<file path="config.mk">
export PLATFORM = ihp-sg13g2
export DESIGN_NAME = skut_ram_sched
export DESIGN_NICKNAME = d
export VERILOG_FILES = /design/src/rtl/skut_ram_sched.sv
export SDC_FILE = /design/constraint.sdc
export NUM_CORES = 1
export LEC_CHECK = 0
export BUFFER_PORTS_ARGS = -buffer_cell sg13g2_buf_2
export CELL_PAD_IN_SITES_DETAIL_PLACEMENT = 2
export CELL_PAD_IN_SITES_GLOBAL_PLACEMENT = 2
export CORE_ASPECT_RATIO = 1.25
export CORE_MARGIN = 22
export CORE_UTILIZATION = 31
export DETAILED_ROUTE_END_ITERATION = 8
export HOLD_SLACK_MARGIN = 0.1
export PLACE_DENSITY_LB_ADDON = 0.1
export RECOVER_POWER = 25
export SYNTH_ARGS = -nofsm -noshare
export SYNTH_HDL_FRONTEND = slang
export SYNTH_SLANG_ARGS = --single-unit
</file>
<file path="constraint.sdc">
create_clock -name iClk -period 1.3 [get_ports iClk]
set_clock_uncertainty 0.05 [all_clocks]
set_input_delay 0.065 -clock iClk [delete_from_list [all_inputs] [get_ports iClk]]
set_output_delay 0.065 -clock iClk [all_outputs]
set_load 0.05 [all_outputs]
</file>
<file path="src/rtl/skut_ram_sched.sv">
// Write-port scheduler for the ping-pong telemetry frame RAM: arbitrates the frame former (A)
// and the service writer (B) onto one write port and swaps banks on every frame strobe.
//
// state  | meaning
// IDLE   | no write this cycle
// A_WR   | former word written into the current bank
// B_WR   | service word written, ack pulsed
// SWAP   | bank toggle, frame statistics published, no write
module skut_ram_sched #(
    parameter int ADDR_W      = 7,
    parameter int DATA_W      = 8,
    parameter int FRAME_WORDS = 80,
    parameter int B_TIMEOUT   = 15
) (
    input  logic              iClk,
    input  logic              reset,
    input  logic              i8KHz,
    input  logic              iWrEnA,
    input  logic [ADDR_W-1:0] iAddrA,
    input  logic [DATA_W-1:0] iDataA,
    input  logic              iReqB,
    input  logic [ADDR_W-1:0] iAddrB,
    input  logic [DATA_W-1:0] iDataB,
    output logic              oAckB,
    output logic              oRamWe,
    output logic [ADDR_W:0]   oRamAddr,
    output logic [DATA_W-1:0] oRamData,
    output logic              oWrBank,
    output logic              oRdBank,
    output logic              oFrameStart,
    output logic [7:0]        oWordCnt,
    output logic              oFrameErr,
    output logic              oCollision,
    output logic              oStarveB
);
    typedef enum logic [1:0] {IDLE = 2'd0, A_WR = 2'd1, B_WR = 2'd2, SWAP = 2'd3} state_t;

    localparam int                WAIT_W    = $clog2(B_TIMEOUT + 2);
    localparam logic [WAIT_W-1:0] WAIT_MAX  = WAIT_W'(B_TIMEOUT + 1);
    localparam logic [7:0]        FRAME_CNT = 8'(FRAME_WORDS);

    state_t state_q, state_d;
    logic sync1_q, sync1_d, sync2_q, sync2_d, sync3_q, sync3_d;
    logic wra_prev_q, wra_prev_d;
    logic [7:0] run_cnt_q, run_cnt_d;
    logic [WAIT_W-1:0] wait_q, wait_d;
    logic ram_we_q, ram_we_d;
    logic [ADDR_W:0] ram_addr_q, ram_addr_d;
    logic [DATA_W-1:0] ram_data_q, ram_data_d;
    logic ack_q, ack_d;
    logic bank_q, bank_d;
    logic rd_bank_q, rd_bank_d;
    logic frame_start_q, frame_start_d;
    logic [7:0] word_cnt_q, word_cnt_d;
    logic frame_err_q, frame_err_d;
    logic collision_q, collision_d;
    logic starve_q, starve_d;
    logic frame_edge, a_rise, grant;

    always_comb begin
        sync1_d    = i8KHz;
        sync2_d    = sync1_q;
        sync3_d    = sync2_q;
        frame_edge = sync2_q & ~sync3_q;
        a_rise     = iWrEnA & ~wra_prev_q;
        wra_prev_d = iWrEnA;

        if (frame_edge)                      state_d = SWAP;
        else if (iWrEnA)                     state_d = A_WR;
        else if (iReqB && state_q != B_WR)   state_d = B_WR;
        else                                 state_d = IDLE;

        ram_we_d      = 1'b0;
        ram_addr_d    = ram_addr_q;
        ram_data_d    = ram_data_q;
        ack_d         = 1'b0;
        bank_d        = bank_q;
        rd_bank_d     = rd_bank_q;
        frame_start_d = 1'b0;
        word_cnt_d    = word_cnt_q;
        frame_err_d   = 1'b0;
        collision_d   = 1'b0;
        run_cnt_d     = (a_rise && run_cnt_q != 8'hFF) ? run_cnt_q + 8'd1 : run_cnt_q;

        case (state_d)
            SWAP: begin
                bank_d        = ~bank_q;
                rd_bank_d     = bank_q;
                frame_start_d = 1'b1;
                word_cnt_d    = run_cnt_q;
                frame_err_d   = (run_cnt_q != FRAME_CNT);
                // a word starting on the swap cycle belongs to the new frame
                run_cnt_d     = {7'd0, a_rise};
                collision_d   = iWrEnA;
            end
            A_WR: begin
                ram_we_d   = 1'b1;
                ram_addr_d = {bank_q, iAddrA};
                ram_data_d = iDataA;
            end
            B_WR: begin
                ram_we_d   = 1'b1;
                ram_addr_d = {bank_q, iAddrB};
                ram_data_d = iDataB;
                ack_d      = 1'b1;
            end
            default: ;
        endcase

        grant = (state_d == B_WR);
        // the cycle showing oAckB still sees the old request held, so it is not a wait cycle
        if (grant || ack_q || !iReqB) wait_d = '0;
        else if (wait_q != WAIT_MAX)  wait_d = wait_q + 1'b1;
        else                          wait_d = wait_q;

        starve_d = grant ? 1'b0 : (starve_q | (wait_d == WAIT_MAX));
    end

    always_ff @(posedge iClk or posedge reset) begin
        if (reset) begin
            state_q       <= IDLE;
            sync1_q       <= 1'b0;
            sync2_q       <= 1'b0;
            sync3_q       <= 1'b0;
            wra_prev_q    <= 1'b0;
            run_cnt_q     <= '0;
            wait_q        <= '0;
            ram_we_q      <= 1'b0;
            ram_addr_q    <= '0;
            ram_data_q    <= '0;
            ack_q         <= 1'b0;
            bank_q        <= 1'b0;
            rd_bank_q     <= 1'b1;
            frame_start_q <= 1'b0;
            word_cnt_q    <= '0;
            frame_err_q   <= 1'b0;
            collision_q   <= 1'b0;
            starve_q      <= 1'b0;
        end else begin
            state_q       <= state_d;
            sync1_q       <= sync1_d;
            sync2_q       <= sync2_d;
            sync3_q       <= sync3_d;
            wra_prev_q    <= wra_prev_d;
            run_cnt_q     <= run_cnt_d;
            wait_q        <= wait_d;
            ram_we_q      <= ram_we_d;
            ram_addr_q    <= ram_addr_d;
            ram_data_q    <= ram_data_d;
            ack_q         <= ack_d;
            bank_q        <= bank_d;
            rd_bank_q     <= rd_bank_d;
            frame_start_q <= frame_start_d;
            word_cnt_q    <= word_cnt_d;
            frame_err_q   <= frame_err_d;
            collision_q   <= collision_d;
            starve_q      <= starve_d;
        end
    end

    assign oRamWe      = ram_we_q;
    assign oRamAddr    = ram_addr_q;
    assign oRamData    = ram_data_q;
    assign oAckB       = ack_q;
    assign oWrBank     = bank_q;
    assign oRdBank     = rd_bank_q;
    assign oFrameStart = frame_start_q;
    assign oWordCnt    = word_cnt_q;
    assign oFrameErr   = frame_err_q;
    assign oCollision  = collision_q;
    assign oStarveB    = starve_q;
endmodule

</file>
# Word-level counts from Yosys, hierarchy flattened
# Cells that the tools add are included.
[classes]
multipliers = 0
n_reduce_logical = 8
n_bitwise = 6
eq_ne = 8
shifts = 0
n_div = 0
n_addsub = 2
mux = 15
magnitude_cmp = 0
[op_table]
columns = ["op", "n"]
rows = [
  ["$pmux W8 S2", 2],
  ["$mux W8", 2],
  ["$mux W5", 2],
  ["$add A8 B1 Y8 const B", 1],
  ["$ne A8 B7 Y1 const B", 1],
  ["$ne A8 B8 Y1 const B", 1],
  ["$mux W1", 6],
  ["$mux W2", 3],
  ["$add A5 B1 Y5 const B", 1],
  ["$eq A5 B5 Y1 const B", 1],
  ["$ne A5 B5 Y1 const B", 1],
  ["$eq A2 B2 Y1 const B", 2],
  ["$reduce_bool A2 Y1", 2],
  ["$not A1 Y1", 3],
  ["$and A1 B1 Y1", 2],
  ["$eq A2 B1 Y1 const B", 1],
  ["$logic_and A1 B1 Y1", 2],
  ["$logic_or A1 B1 Y1", 2],
  ["$ne A2 B2 Y1 const B", 1],
  ["$reduce_or A2 Y1", 1],
  ["$logic_not A1 Y1", 1],
  ["$or A1 B1 Y1", 1],
]
[word_totals]
ramBits = 0
latch_bits = 0
n_memories = 0
out_inout_bits = 32
in_bits = 35
word_cells = 57
ff_bits = 51
mem_bits_ro = 0

# Logic depth before layout (Yosys ltp)
# Gate-level depths: netlist (run 1).
[logic_depth]
ltp_word = 12
ltp_mapped = 7
depth_no_buf = 4

# Worst setup path before layout (run 1)
# Ideal clock, no wire load.
[synth_timing]
path_type = "register -> register"
start = "reg run_cnt_q[1]"
end = "reg run_cnt_q[5]"
setup_time_ns = 0.120
path_buffers = 0
setup_slack_ns = 0.295
synth_period_minus_slack_ns = 1.005
required_ns = 1.130
arrival_time_ns = 0.835
path_stages_with_launch = 5
cell_sequence = "dfrbpq_1 nand4_1 nor3_1 mux2_1 nor2_1"
[synth_between]
elab_chain_len = 3
word_cells_on_any_way = 6
cone_classes = "1 x add/sub; 1 x eq/ne; 2 x mux; 2 x reduce/logical"
[synth_rtl]
columns = ["item", "line_no", "text"]
rows = [
  ["start, declared", "45", "logic [7:0] run_cnt_q, run_cnt_d;"],
  ["start signal, assigned", "145", "run_cnt_q <= run_cnt_d;"],
  ["$add A8 B1 Y8 / $ne A8 B8 Y1 (equally long branches)", "83", "run_cnt_d = (a_rise && run_cnt_q != 8'hFF) ? run_cnt_q + 8'd1 : run_cnt_q;"],
  ["$mux W8 / $logic_and A1 B1 Y1 (equally long branches)", "83", ""],
  ["$mux W8 / $reduce_bool A2 Y1 (equally long branches)", "-", ""],
]
# Several ways; a longest one is shown, not always the timed one. The select of a mux whose other input is x is not followed.
# A chain may end at the register's enable or synchronous reset.

# Final worst setup path (run 1)
[layout_timing]
start = "reg run_cnt_q[0]"
end = "reg run_cnt_q[5]"
# The elaborated chain is that of the path after synthesis.

==> results of run 1 <==
-- repair_timing --
| item | 4_1_cts | 5_1_grt |
|---|---|---|
| endpoints found under the hold margin | 20 | 0 |
| hold buffers | 32 | 0 |
| gates resized for setup | 0 | 0 |
-- power groups by stage --
stage / sequential, mW / combinational (mW) / clock, mW
4_1_cts: 2.36 / 0.612 / 0.640
3_5_place_dp: 2.39 / 0.554 / 0
6_report: 2.36 / 0.603 / 0.610
2_1_floorplan: 2.57 / 0.174 / 0
5_1_grt: 2.37 / 0.646 / 0.700
3_3_place_gp: 2.39 / 0.546 / 0
-- state kept, by name, indices dropped and copies added (netlist names) --
name	count
oFrameErr	1
run_cnt_q	8
sync2_q	1
oRdBank	1
oRamData	8
state_q	2
sync1_q	1
oAckB	1
oWordCnt	8
wait_q	5
oRamAddr	8
oFrameStart	1
oCollision	1
oWrBank	1
oStarveB	1
oRamWe	1
sync3_q	1
wra_prev_q	1
-- metrics by stage --
| stage | total power [mW] | cell area [um^2] | std cells |
|---|---|---|---|
| 2_1_floorplan | 2.74 | 4070 | 212 |
| 3_3_place_gp | 2.94 | 4750 | 291 |
| 3_5_place_dp | 2.95 | 4750 | 291 |
| 4_1_cts | 3.62 | 5430 | 337 |
| 5_1_grt | 3.72 | 5410 | 337 |
| 6_report | 3.57 | 5410 | 337 |
-- cell type report --
| cell class | instances | share of cell area (%) |
|---|---|---|
| clock inverter | 5 | 0.503 |
| clock buffer | 9 | 2.41 |
| sequential | 51 | 46.2 |
| multi-input combinational | 125 | 23.9 |
| timing repair buffer | 121 | 24.4 |
| inverter | 26 | 2.65 |
-- kinds of logic after synthesis --
| group | synth area share (%) |
|---|---|
| simple gates | 14.4 |
| flops | 61.4 |
| compound gates | 11.5 |
| buf+inv | 6.87 |
| mux | 4.01 |
| xor+xnor | 1.78 |
-- worst paths after layout --
kind / from / end
min in group iClk: iReqB / oStarveB
max in group asynchronous: reset / oFrameStart
max: run_cnt_q[0] / run_cnt_q[5]
min reg2reg: sync1_q / sync2_q
min: reset / oRamWe
max reg2reg: run_cnt_q[0] / run_cnt_q[5]
-- routing by layer --
layer | vias to the layer above | global-route usage [%] | wire [um] | share of wire (%)
Metal5 | - | 0 | 0 | 0
Metal4 | 0 | 0 | 31 | 0.32
Metal3 | 8 | 7.56 | 3690 | 38
Metal2 | 812 | 15.5 | 5880 | 61
Metal1 | 996 | - | - | -
-- layout by cell type (no fill, tap or decap), drive strengths merged --
cell type / count
nor4: 3
nor3: 5
a221oi: 1
nand2: 9
a21o: 15
nor2b: 2
nand2b: 6
and2: 1
nand3b: 1
inv: 31
or2: 1
buf: 98
nand4: 4
dlygate4sd3: 32
a21oi: 7
nor2: 15
xor2: 1
xnor2: 4
nand3: 19
mux2: 9
dfrbpq: 51
o21ai: 22
==> impl_metrics.toml, run 1 <==
[grt]
grt_first_pass_wirelength_um = 15000
grt_pass1_vias = 2118
antenna_found_initial = 0
grt_start_max_net_pins = 9
global_route.usage.total_pct = 5.49
global_route.overflow_total = 0

[worst_setup_path]
worstSetupPathDepth = 4
crit_required_ps = 1370
critical_path.endpoint_type = "register"
critPathMaxStageDelay_ps = 270
criticalPathCategory = "register to register"
timing.critical_path.cells = "nand4_1, nor3_1, mux2_1, nor2_1"
worst_reg_to_reg_setup_slack_ps = 120
cp_data_arrival_time_ps = 1250
worstRegToRegCells = 4
critPathTopFamily = "simple AND/OR/NAND/NOR gates"
slowest_stage_cell_cp = "dfrbpq_1"
critPathLaunchType = "register"
path_buf_inv = 0
worstPathMaxFanout = 8

[drt]
drt_pre_antenna_iters = 4
drc_errors = 0
wl_um = 9590
route.antenna.remaining_nets = 0
detail_route.vias_per_cell = 5.39
drt_iter0_markers = 78
drt-wirelength-per-cell_um = 28.5
vias = 1816

[yosys]
synthesis.area_um2 = 4070
synth_largest_type_area_fraction_pct = 61.4
synth.most_common_cell = "dfrbpq_1"
netlist-cell-type-count = 27
seq_area_frac_synth_pct = 61.4
ys.flop_type = "dfrbpq_1"
ys_ff_latch = 51
synth_fp_nets = 247
syn-instance-count = 212
ys_top_cells_by_count = "51 x dfrbpq_1, 25 x inv_1, 22 x o21ai_1"
synthesis.yosys.warnings = 1
post_synth.cell_area_avg_um2 = 19.2
netlist_top_cells_area = "dfrbpq_1 61%, o21ai_1 4.9%, a21o_1 4.7%, nand3_1 4.2%, mux2_1 4.0%"
yosys.area.top_type = "dfrbpq_1"

[finish]
antennaDiodeCount = 0
sequential_cell_area_um2 = 2500
final_util_pct = 42.4
nNetsFinal = 369
layout_cell_share_with_drive_strength_beyond_1_pct = 24.9
fillerInstances = 842
multi_input_comb_area_um2 = 1290
areaGrowthSynthToFinish_pct = 32.9

[clocking]
postCtsSetupBuffers = 0
clock_latency_ps = 240
cts_max_level = 3
cts_tree = "done"
clkSlewWorstSetupHoldPaths_ps = 50
clkSinkCount = 51
clk_path_buf_depth = 2
cts-root-buf = "buf_4"
cts_buffers = 9

[sta]
setup_slack_ps = 120
fin_crit_sh_pct = 90.8
max_fanout_violation_count = 0
finalSetupViolCount = 0
slew-limit-headroom_pct = 90.3
rsz0062_at_grt = "false"
hold_violations = 0
setup_tns_ps = 0
whs_ps = 128
timing_max_transition_violations_final = 0
max_freq_ghz = 0.848
tightestPinTransition_ps = 244
fin_crit_ps = 1180

[pwr]
peakVddDrop_v = 0.00655
comb_power_share_pct = 16.9
leakage_power_figure_nw = 483
pwr-share-clk_pct = 17.1
psw_mw = 0.777
power_switching_share_pct = 21.7
share_seq_of_total_power_pct = 66.1
int_pwr_mw = 2.80
powerDensity_nw_per_um2 = 661

[status]
result_of_the_run = "complete, no violations"

[die]
die_width_um = 146
top_level_ports = 67
area_of_the_die_um2 = 25200
initial_utilization_pct = 31.9
tapCellCount = 0
die_h_um = 172
rows = 33
placeableCoreArea_um2 = 12800

[job]
drv.max_cap_violation_count = 0

[place]
dp_worst_setup_slack_ps = 156
numPortBuffers = 66
gp_congestion = 0.540
dpl.hpwl_um = 7060

[worst_hold_path]
hold_path.class = "input pin to asynchronous set/reset pin"
Note: power is estimated with default switching activity, not from simulation.
==> run 2: changes to the inputs <==
--- a/config.mk
+++ b/config.mk
@@ -5,6 +5,7 @@
 export SDC_FILE = /design/constraint.sdc
 export NUM_CORES = 1
 export LEC_CHECK = 0
+export ABC_AREA = 1
 export BUFFER_PORTS_ARGS = -buffer_cell sg13g2_buf_2
 export CELL_PAD_IN_SITES_DETAIL_PLACEMENT = 2
 export CELL_PAD_IN_SITES_GLOBAL_PLACEMENT = 2
==> impl_metrics.toml, run 2 <==
[place]
numPortBuffers = 66
placedInstanceArea_um2 = 4790
placed_cells_incl_taps = 319
gp_congestion = 0.565
dp_worst_setup_slack_ps = 147
dpl.hpwl_um = 7400

[yosys]
post_synth.cell_area_avg_um2 = 17.5
netlist-cell-type-count = 24
ys.flop_type = "dfrbpq_1"
syn-instance-count = 230
yosys.area.top_type = "dfrbpq_1"
synth_fp_nets = 265
synthesis.yosys.warnings = 1
synthesis.area_um2 = 4030
ys_ff_latch = 51
seq_area_frac_synth_pct = 62.1
synth.most_common_cell = "dfrbpq_1"
ys_top_cells_by_count = "51 x dfrbpq_1, 35 x nand2_1, 35 x o21ai_1"
netlist_top_cells_area = "dfrbpq_1 62%, o21ai_1 7.9%, nand2_1 6.3%, nor2_1 5.4%, inv_1 2.7%"
synth_largest_type_area_fraction_pct = 62.1

[clocking]
clkSlewWorstSetupHoldPaths_ps = 50
cts_max_level = 3
clk_path_buf_depth = 2
cts_tree = "done"
cts-root-buf = "buf_4"
cts_buffers = 9
clkSinkCount = 51
postCtsSetupBuffers = 0
clock_latency_ps = 230

[job]
drv.max_cap_violation_count = 0

[grt]
antenna_found_initial = 0
global_route.overflow_total = 0
grt_first_pass_wirelength_um = 15700
grt_pass1_vias = 2279
grt_start_max_net_pins = 9
global_route.usage.total_pct = 5.68

[die]
die_width_um = 146
die_h_um = 171
area_of_the_die_um2 = 25000
top_level_ports = 67
tapCellCount = 0
initial_utilization_pct = 31.7
placeableCoreArea_um2 = 12700
rows = 33

[worst_setup_path]
critPathLaunchType = "input pin"
worst_reg_to_reg_setup_slack_ps = 160
timing.critical_path.cells = "dlygate4sd3_1, buf_2, inv_1, a21oi_1, o21ai_1, inv_2, buf_1, o21ai_1, o21ai_1"
critPathMaxStageDelay_ps = 340
critical_path_launch_point = "iReqB"
critical_path.reg2reg.startpoint = "run_cnt_q[2]"
criticalPathCategory = "input pin to register"
endpoint = "oRamData[0]"
critPathTopFamily = "buffers and inverters"
worstPathMaxFanout = 8
cp_data_arrival_time_ps = 1210
path_buf_inv = 5
slowest_stage_cell_cp = "dlygate4sd3_1"
worstSetupPathDepth = 9
crit_required_ps = 1350
worst_path_most_repeated_cell = "o21ai_1"
critical_path.endpoint_type = "register"
worstRegToRegCells = 7
worstReg2RegEnd = "run_cnt_q[6]"

[sta]
max_freq_ghz = 0.866
fin_crit_ps = 1150
timing_max_transition_violations_final = 0
whs_ps = 122
finalSetupViolCount = 0
slew-limit-headroom_pct = 90.8
rsz0062_at_grt = "false"
tightestPinTransition_ps = 231
hold_violations = 0
max_fanout_violation_count = 0
fin_crit_sh_pct = 88.8
setup_tns_ps = 0
setup_slack_ps = 146

[pwr]
psw_mw = 0.901
total_power_mw = 3.78
leakage_power_figure_nw = 475
share_seq_of_total_power_pct = 63.7
int_pwr_mw = 2.88
comb_power_share_pct = 20.2
power_switching_share_pct = 23.8
pwr-share-clk_pct = 16.1
peakVddDrop_v = 0.00278
powerDensity_nw_per_um2 = 691

[finish]
antennaDiodeCount = 0
finalNonFillerCells = 366
nNetsFinal = 398
areaGrowthSynthToFinish_pct = 36.0
fillerInstances = 844
layout_cell_share_with_drive_strength_beyond_1_pct = 23.2
layout_commonest_cell = "buf_2"
final_util_pct = 43.1
finalInstanceArea_um2 = 5470
final_cell_mix = "69 x buf_2, 51 x dfrbpq_1, 35 x o21ai_1, 35 x nand2_1, 33 x dlygate4sd3_1"

[drt]
vias = 1972
routed-wl-metal4_um = 20
drc_errors = 0
detail_route.vias_per_cell = 5.39
drt-metal2-wl_um = 5810
wl_metal3_um = 3960
drt_iter0_markers = 60
wl_um = 9790
route.antenna.remaining_nets = 0
drt-wirelength-per-cell_um = 26.7
drt_pre_antenna_iters = 4

[worst_hold_path]
hold_path.class = "input pin to asynchronous set/reset pin"

[status]
result_of_the_run = "complete, no violations"
[run 2: layer usage]
metal	track usage, %	vias to the layer above	part of all wire (%)
Metal5	0	-	0
Metal4	0	0	0.20
Metal3	8.17	6	40
Metal2	15.6	898	59
Metal1	-	1068	-
[run 2: layout make-up]
cell class	instances	area, um^2	share of cell area, %
clock buffers	9	131	2.39
multi-input cells	150	1330	24.4
clock inverters	5	27.2	0.497
flip-flops and latches	51	2500	45.6
inverters	21	116	2.12
repair buffers	130	1370	25.0
[run 2: cells by family after synthesis]
group,after synthesis,synth area share [%]
multiplexers,3,1.40
AND/OR/NAND/NOR,94,19.0
flip-flops,51,62.1
AO/OA/AOI/OAI,47,10.6
XOR/XNOR,6,2.16
buffers and inverters,29,4.82
[run 2: how the worst min path moves through the flow]
stage                     start           to  slack (ps)  cells after the start
after floorplan           i8KHz      sync1_q          50                      0
after global placement    i8KHz      sync1_q         120                      1
after detailed placement  i8KHz      sync1_q         120                      1
after CTS                 reset  oRamData[1]         140                      2
after global routing      reset  oRamData[1]         130                      2
final                     reset  oRamData[1]         120                      2
[run 2: power groups by stage]
stage / sequential (mW) / combinational (mW) / clock [mW]
2_1_floorplan: 2.68 / 0.209 / 0
3_3_place_gp: 2.44 / 0.709 / 0
3_5_place_dp: 2.44 / 0.715 / 0
4_1_cts: 2.41 / 0.776 / 0.636
5_1_grt: 2.43 / 0.829 / 0.689
6_report: 2.41 / 0.762 / 0.610
[run 2: repair_timing]
action,CTS,global route
hold endpoints to repair,26,0
hold buffers,33,0
resized for setup,0,0
==> run 3: changes to the inputs <==
--- a/config.mk
+++ b/config.mk
@@ -16,6 +16,7 @@
 export HOLD_SLACK_MARGIN = 0.1
 export PLACE_DENSITY_LB_ADDON = 0.1
 export RECOVER_POWER = 25
+export SLEW_MARGIN = 10
 export SYNTH_ARGS = -nofsm -noshare
 export SYNTH_HDL_FRONTEND = slang
 export SYNTH_SLANG_ARGS = --single-unit
==> constraint.sdc (replaced) <==
create_clock -name iClk -period 1.3 [get_ports iClk]
set_clock_uncertainty 0.05 [all_clocks]
set_input_delay 0.13 -clock iClk [delete_from_list [all_inputs] [get_ports iClk]]
set_output_delay 0.13 -clock iClk [all_outputs]
set_load 0.05 [all_outputs]
==> impl_metrics.toml, run 3 (synthesis results as in run 2) <==
[grt]
grt_first_pass_wirelength_um = 15800
antenna_found_initial = 0
grt_pass1_vias = 2294
global_route.overflow_total = 0
grt_start_max_net_pins = 9
global_route.usage.total_pct = 5.81

[pwr]
powerDensity_nw_per_um2 = 691
psw_mw = 0.917
peakVddDrop_v = 0.00410
total_power_mw = 3.80
pwr-share-clk_pct = 16.4
int_pwr_mw = 2.89
leakage_power_figure_nw = 473
power_switching_share_pct = 24.1
share_seq_of_total_power_pct = 63.3
comb_power_share_pct = 20.3

[drt]
route.antenna.remaining_nets = 0
vias = 1972
routed-wl-metal4_um = 26
drc_errors = 0
drt_iter0_markers = 51
drt-metal2-wl_um = 5940
wl_metal3_um = 4050
wl_um = 10000
detail_route.vias_per_cell = 5.37
drt-wirelength-per-cell_um = 27.3
drt_pre_antenna_iters = 4

[sta]
timing_max_transition_violations_final = 0
tightestPinTransition_ps = 254
setup_tns_ps = 0
slew-limit-headroom_pct = 89.9
finalSetupViolCount = 0
fin_crit_sh_pct = 93.0
fin_crit_ps = 1210
hold_violations = 0
max_freq_ghz = 0.827
rsz0062_at_grt = "false"
setup_slack_ps = 90.6
max_fanout_violation_count = 0

[die]
initial_utilization_pct = 31.7
die_width_um = 146
top_level_ports = 67
area_of_the_die_um2 = 25000
die_h_um = 171
rows = 33
tapCellCount = 0
placeableCoreArea_um2 = 12700

[finish]
layout_cell_share_with_drive_strength_beyond_1_pct = 24.5
layout_commonest_cell = "buf_2"
sequential_cell_area_um2 = 2500
nNetsFinal = 399
final_cell_mix = "73 x buf_2, 51 x dfrbpq_1, 35 x o21ai_1, 35 x nand2_1, 33 x dlygate4sd3_1"
finalNonFillerCells = 367
antennaDiodeCount = 0
areaGrowthSynthToFinish_pct = 36.7
multi_input_comb_area_um2 = 1330
fillerInstances = 846

[worst_setup_path]
slowest_stage_cell_cp = "dlygate4sd3_1"
critical_path.endpoint_type = "register"
worstPathMaxFanout = 5
critPathLaunchType = "input pin"
cp_data_arrival_time_ps = 1270
timing.critical_path.cells = "dlygate4sd3_1, buf_2, inv_1, a21oi_1, o21ai_1, buf_1, buf_1, nand2_1, o21ai_1"
criticalPathCategory = "input pin to register"
critPathMaxStageDelay_ps = 360
crit_required_ps = 1360

[place]
dp_worst_setup_slack_ps = 151
numPortBuffers = 66
gp_congestion = 0.564
dpl.hpwl_um = 7270
placed_cells_incl_taps = 318

[clocking]
cts_max_level = 3
cts_buffers = 9
clkSlewWorstSetupHoldPaths_ps = 50
clock_latency_ps = 240
clk_path_buf_depth = 2
cts_tree = "done"
cts-root-buf = "buf_4"
clkSinkCount = 51

[worst_hold_path]
hold_path.class = "register to register"

[status]
result_of_the_run = "complete, no violations"

[job]
drv.max_cap_violation_count = 0
run 3: changes by cell type in the layout (fill, tap and decap cells not counted):
cell / before / now
buf_8: 0 / 1
buf_2: 69 / 73
buf_1: 28 / 24
run 3: routing by layer:
layer	vias up	track usage [%]	part of all wire, %
Metal2	892	16.1	59
Metal1	1076	-	-
Metal5	-	0	0
Metal4	0	0	0.26
Metal3	4	8.19	40
run 3: layout make-up:
type / instances / share of cell area, %
Sequential cell: 51 / 45.4
Timing Repair Buffer: 131 / 25.4
Multi-Input combinational cell: 150 / 24.2
Clock buffer: 9 / 2.37
Inverter: 21 / 2.11
Clock inverter: 5 / 0.494
run 3: worst paths after layout:
kind / to / depth (start not counted) / from / slack, ps
worst max-delay path: oRamAddr[3] / 9 / iReqB / 90
worst min-delay path: sync2_q / 0 / sync1_q / 150
worst max register to register: run_cnt_q[3] / 7 / run_cnt_q[1] / 160
worst min register to register: sync2_q / 0 / sync1_q / 150
max in group asynchronous: wra_prev_q / 4 / reset / 580
min in group asynchronous: oRamAddr[2] / 2 / reset / 160
run 3: critical path: cells and delay by family:
family | cells | cell delay [ps]
AOI/OAI and AO/OA | 3 | 350
buffers and inverters | 5 | 720
and+or+nand+nor | 1 | 70
run 3: per-stage QoR:
step / cell area [um^2] / hold slack [ps] / util [%]
floorplan: 4030 / 112 / -
finish: 5500 / 151 / 43.4
global placement: 4810 / 139 / 37.9
detailed placement: 4810 / 140 / 37.9
CTS: 5500 / 154 / 43.4
global route: 5500 / 152 / 43.4
run 3: repair_timing:
action,4_1_cts,5_1_grt
setup buffers,0,2
hold buffers,33,0
setup endpoints to repair,0,7
endpoints found under the hold margin,21,0
gates resized for setup,0,3
run 3: power groups by stage:
| stage | Clock (mW) | Combinational [mW] | Sequential [mW] |
|---|---|---|---|
| 2_1_floorplan | 0 | 0.209 | 2.68 |
| 3_3_place_gp | 0 | 0.713 | 2.44 |
| 3_5_place_dp | 0 | 0.720 | 2.44 |
| 4_1_cts | 0.653 | 0.782 | 2.41 |
| 5_1_grt | 0.704 | 0.837 | 2.42 |
| 6_report | 0.623 | 0.772 | 2.41 |
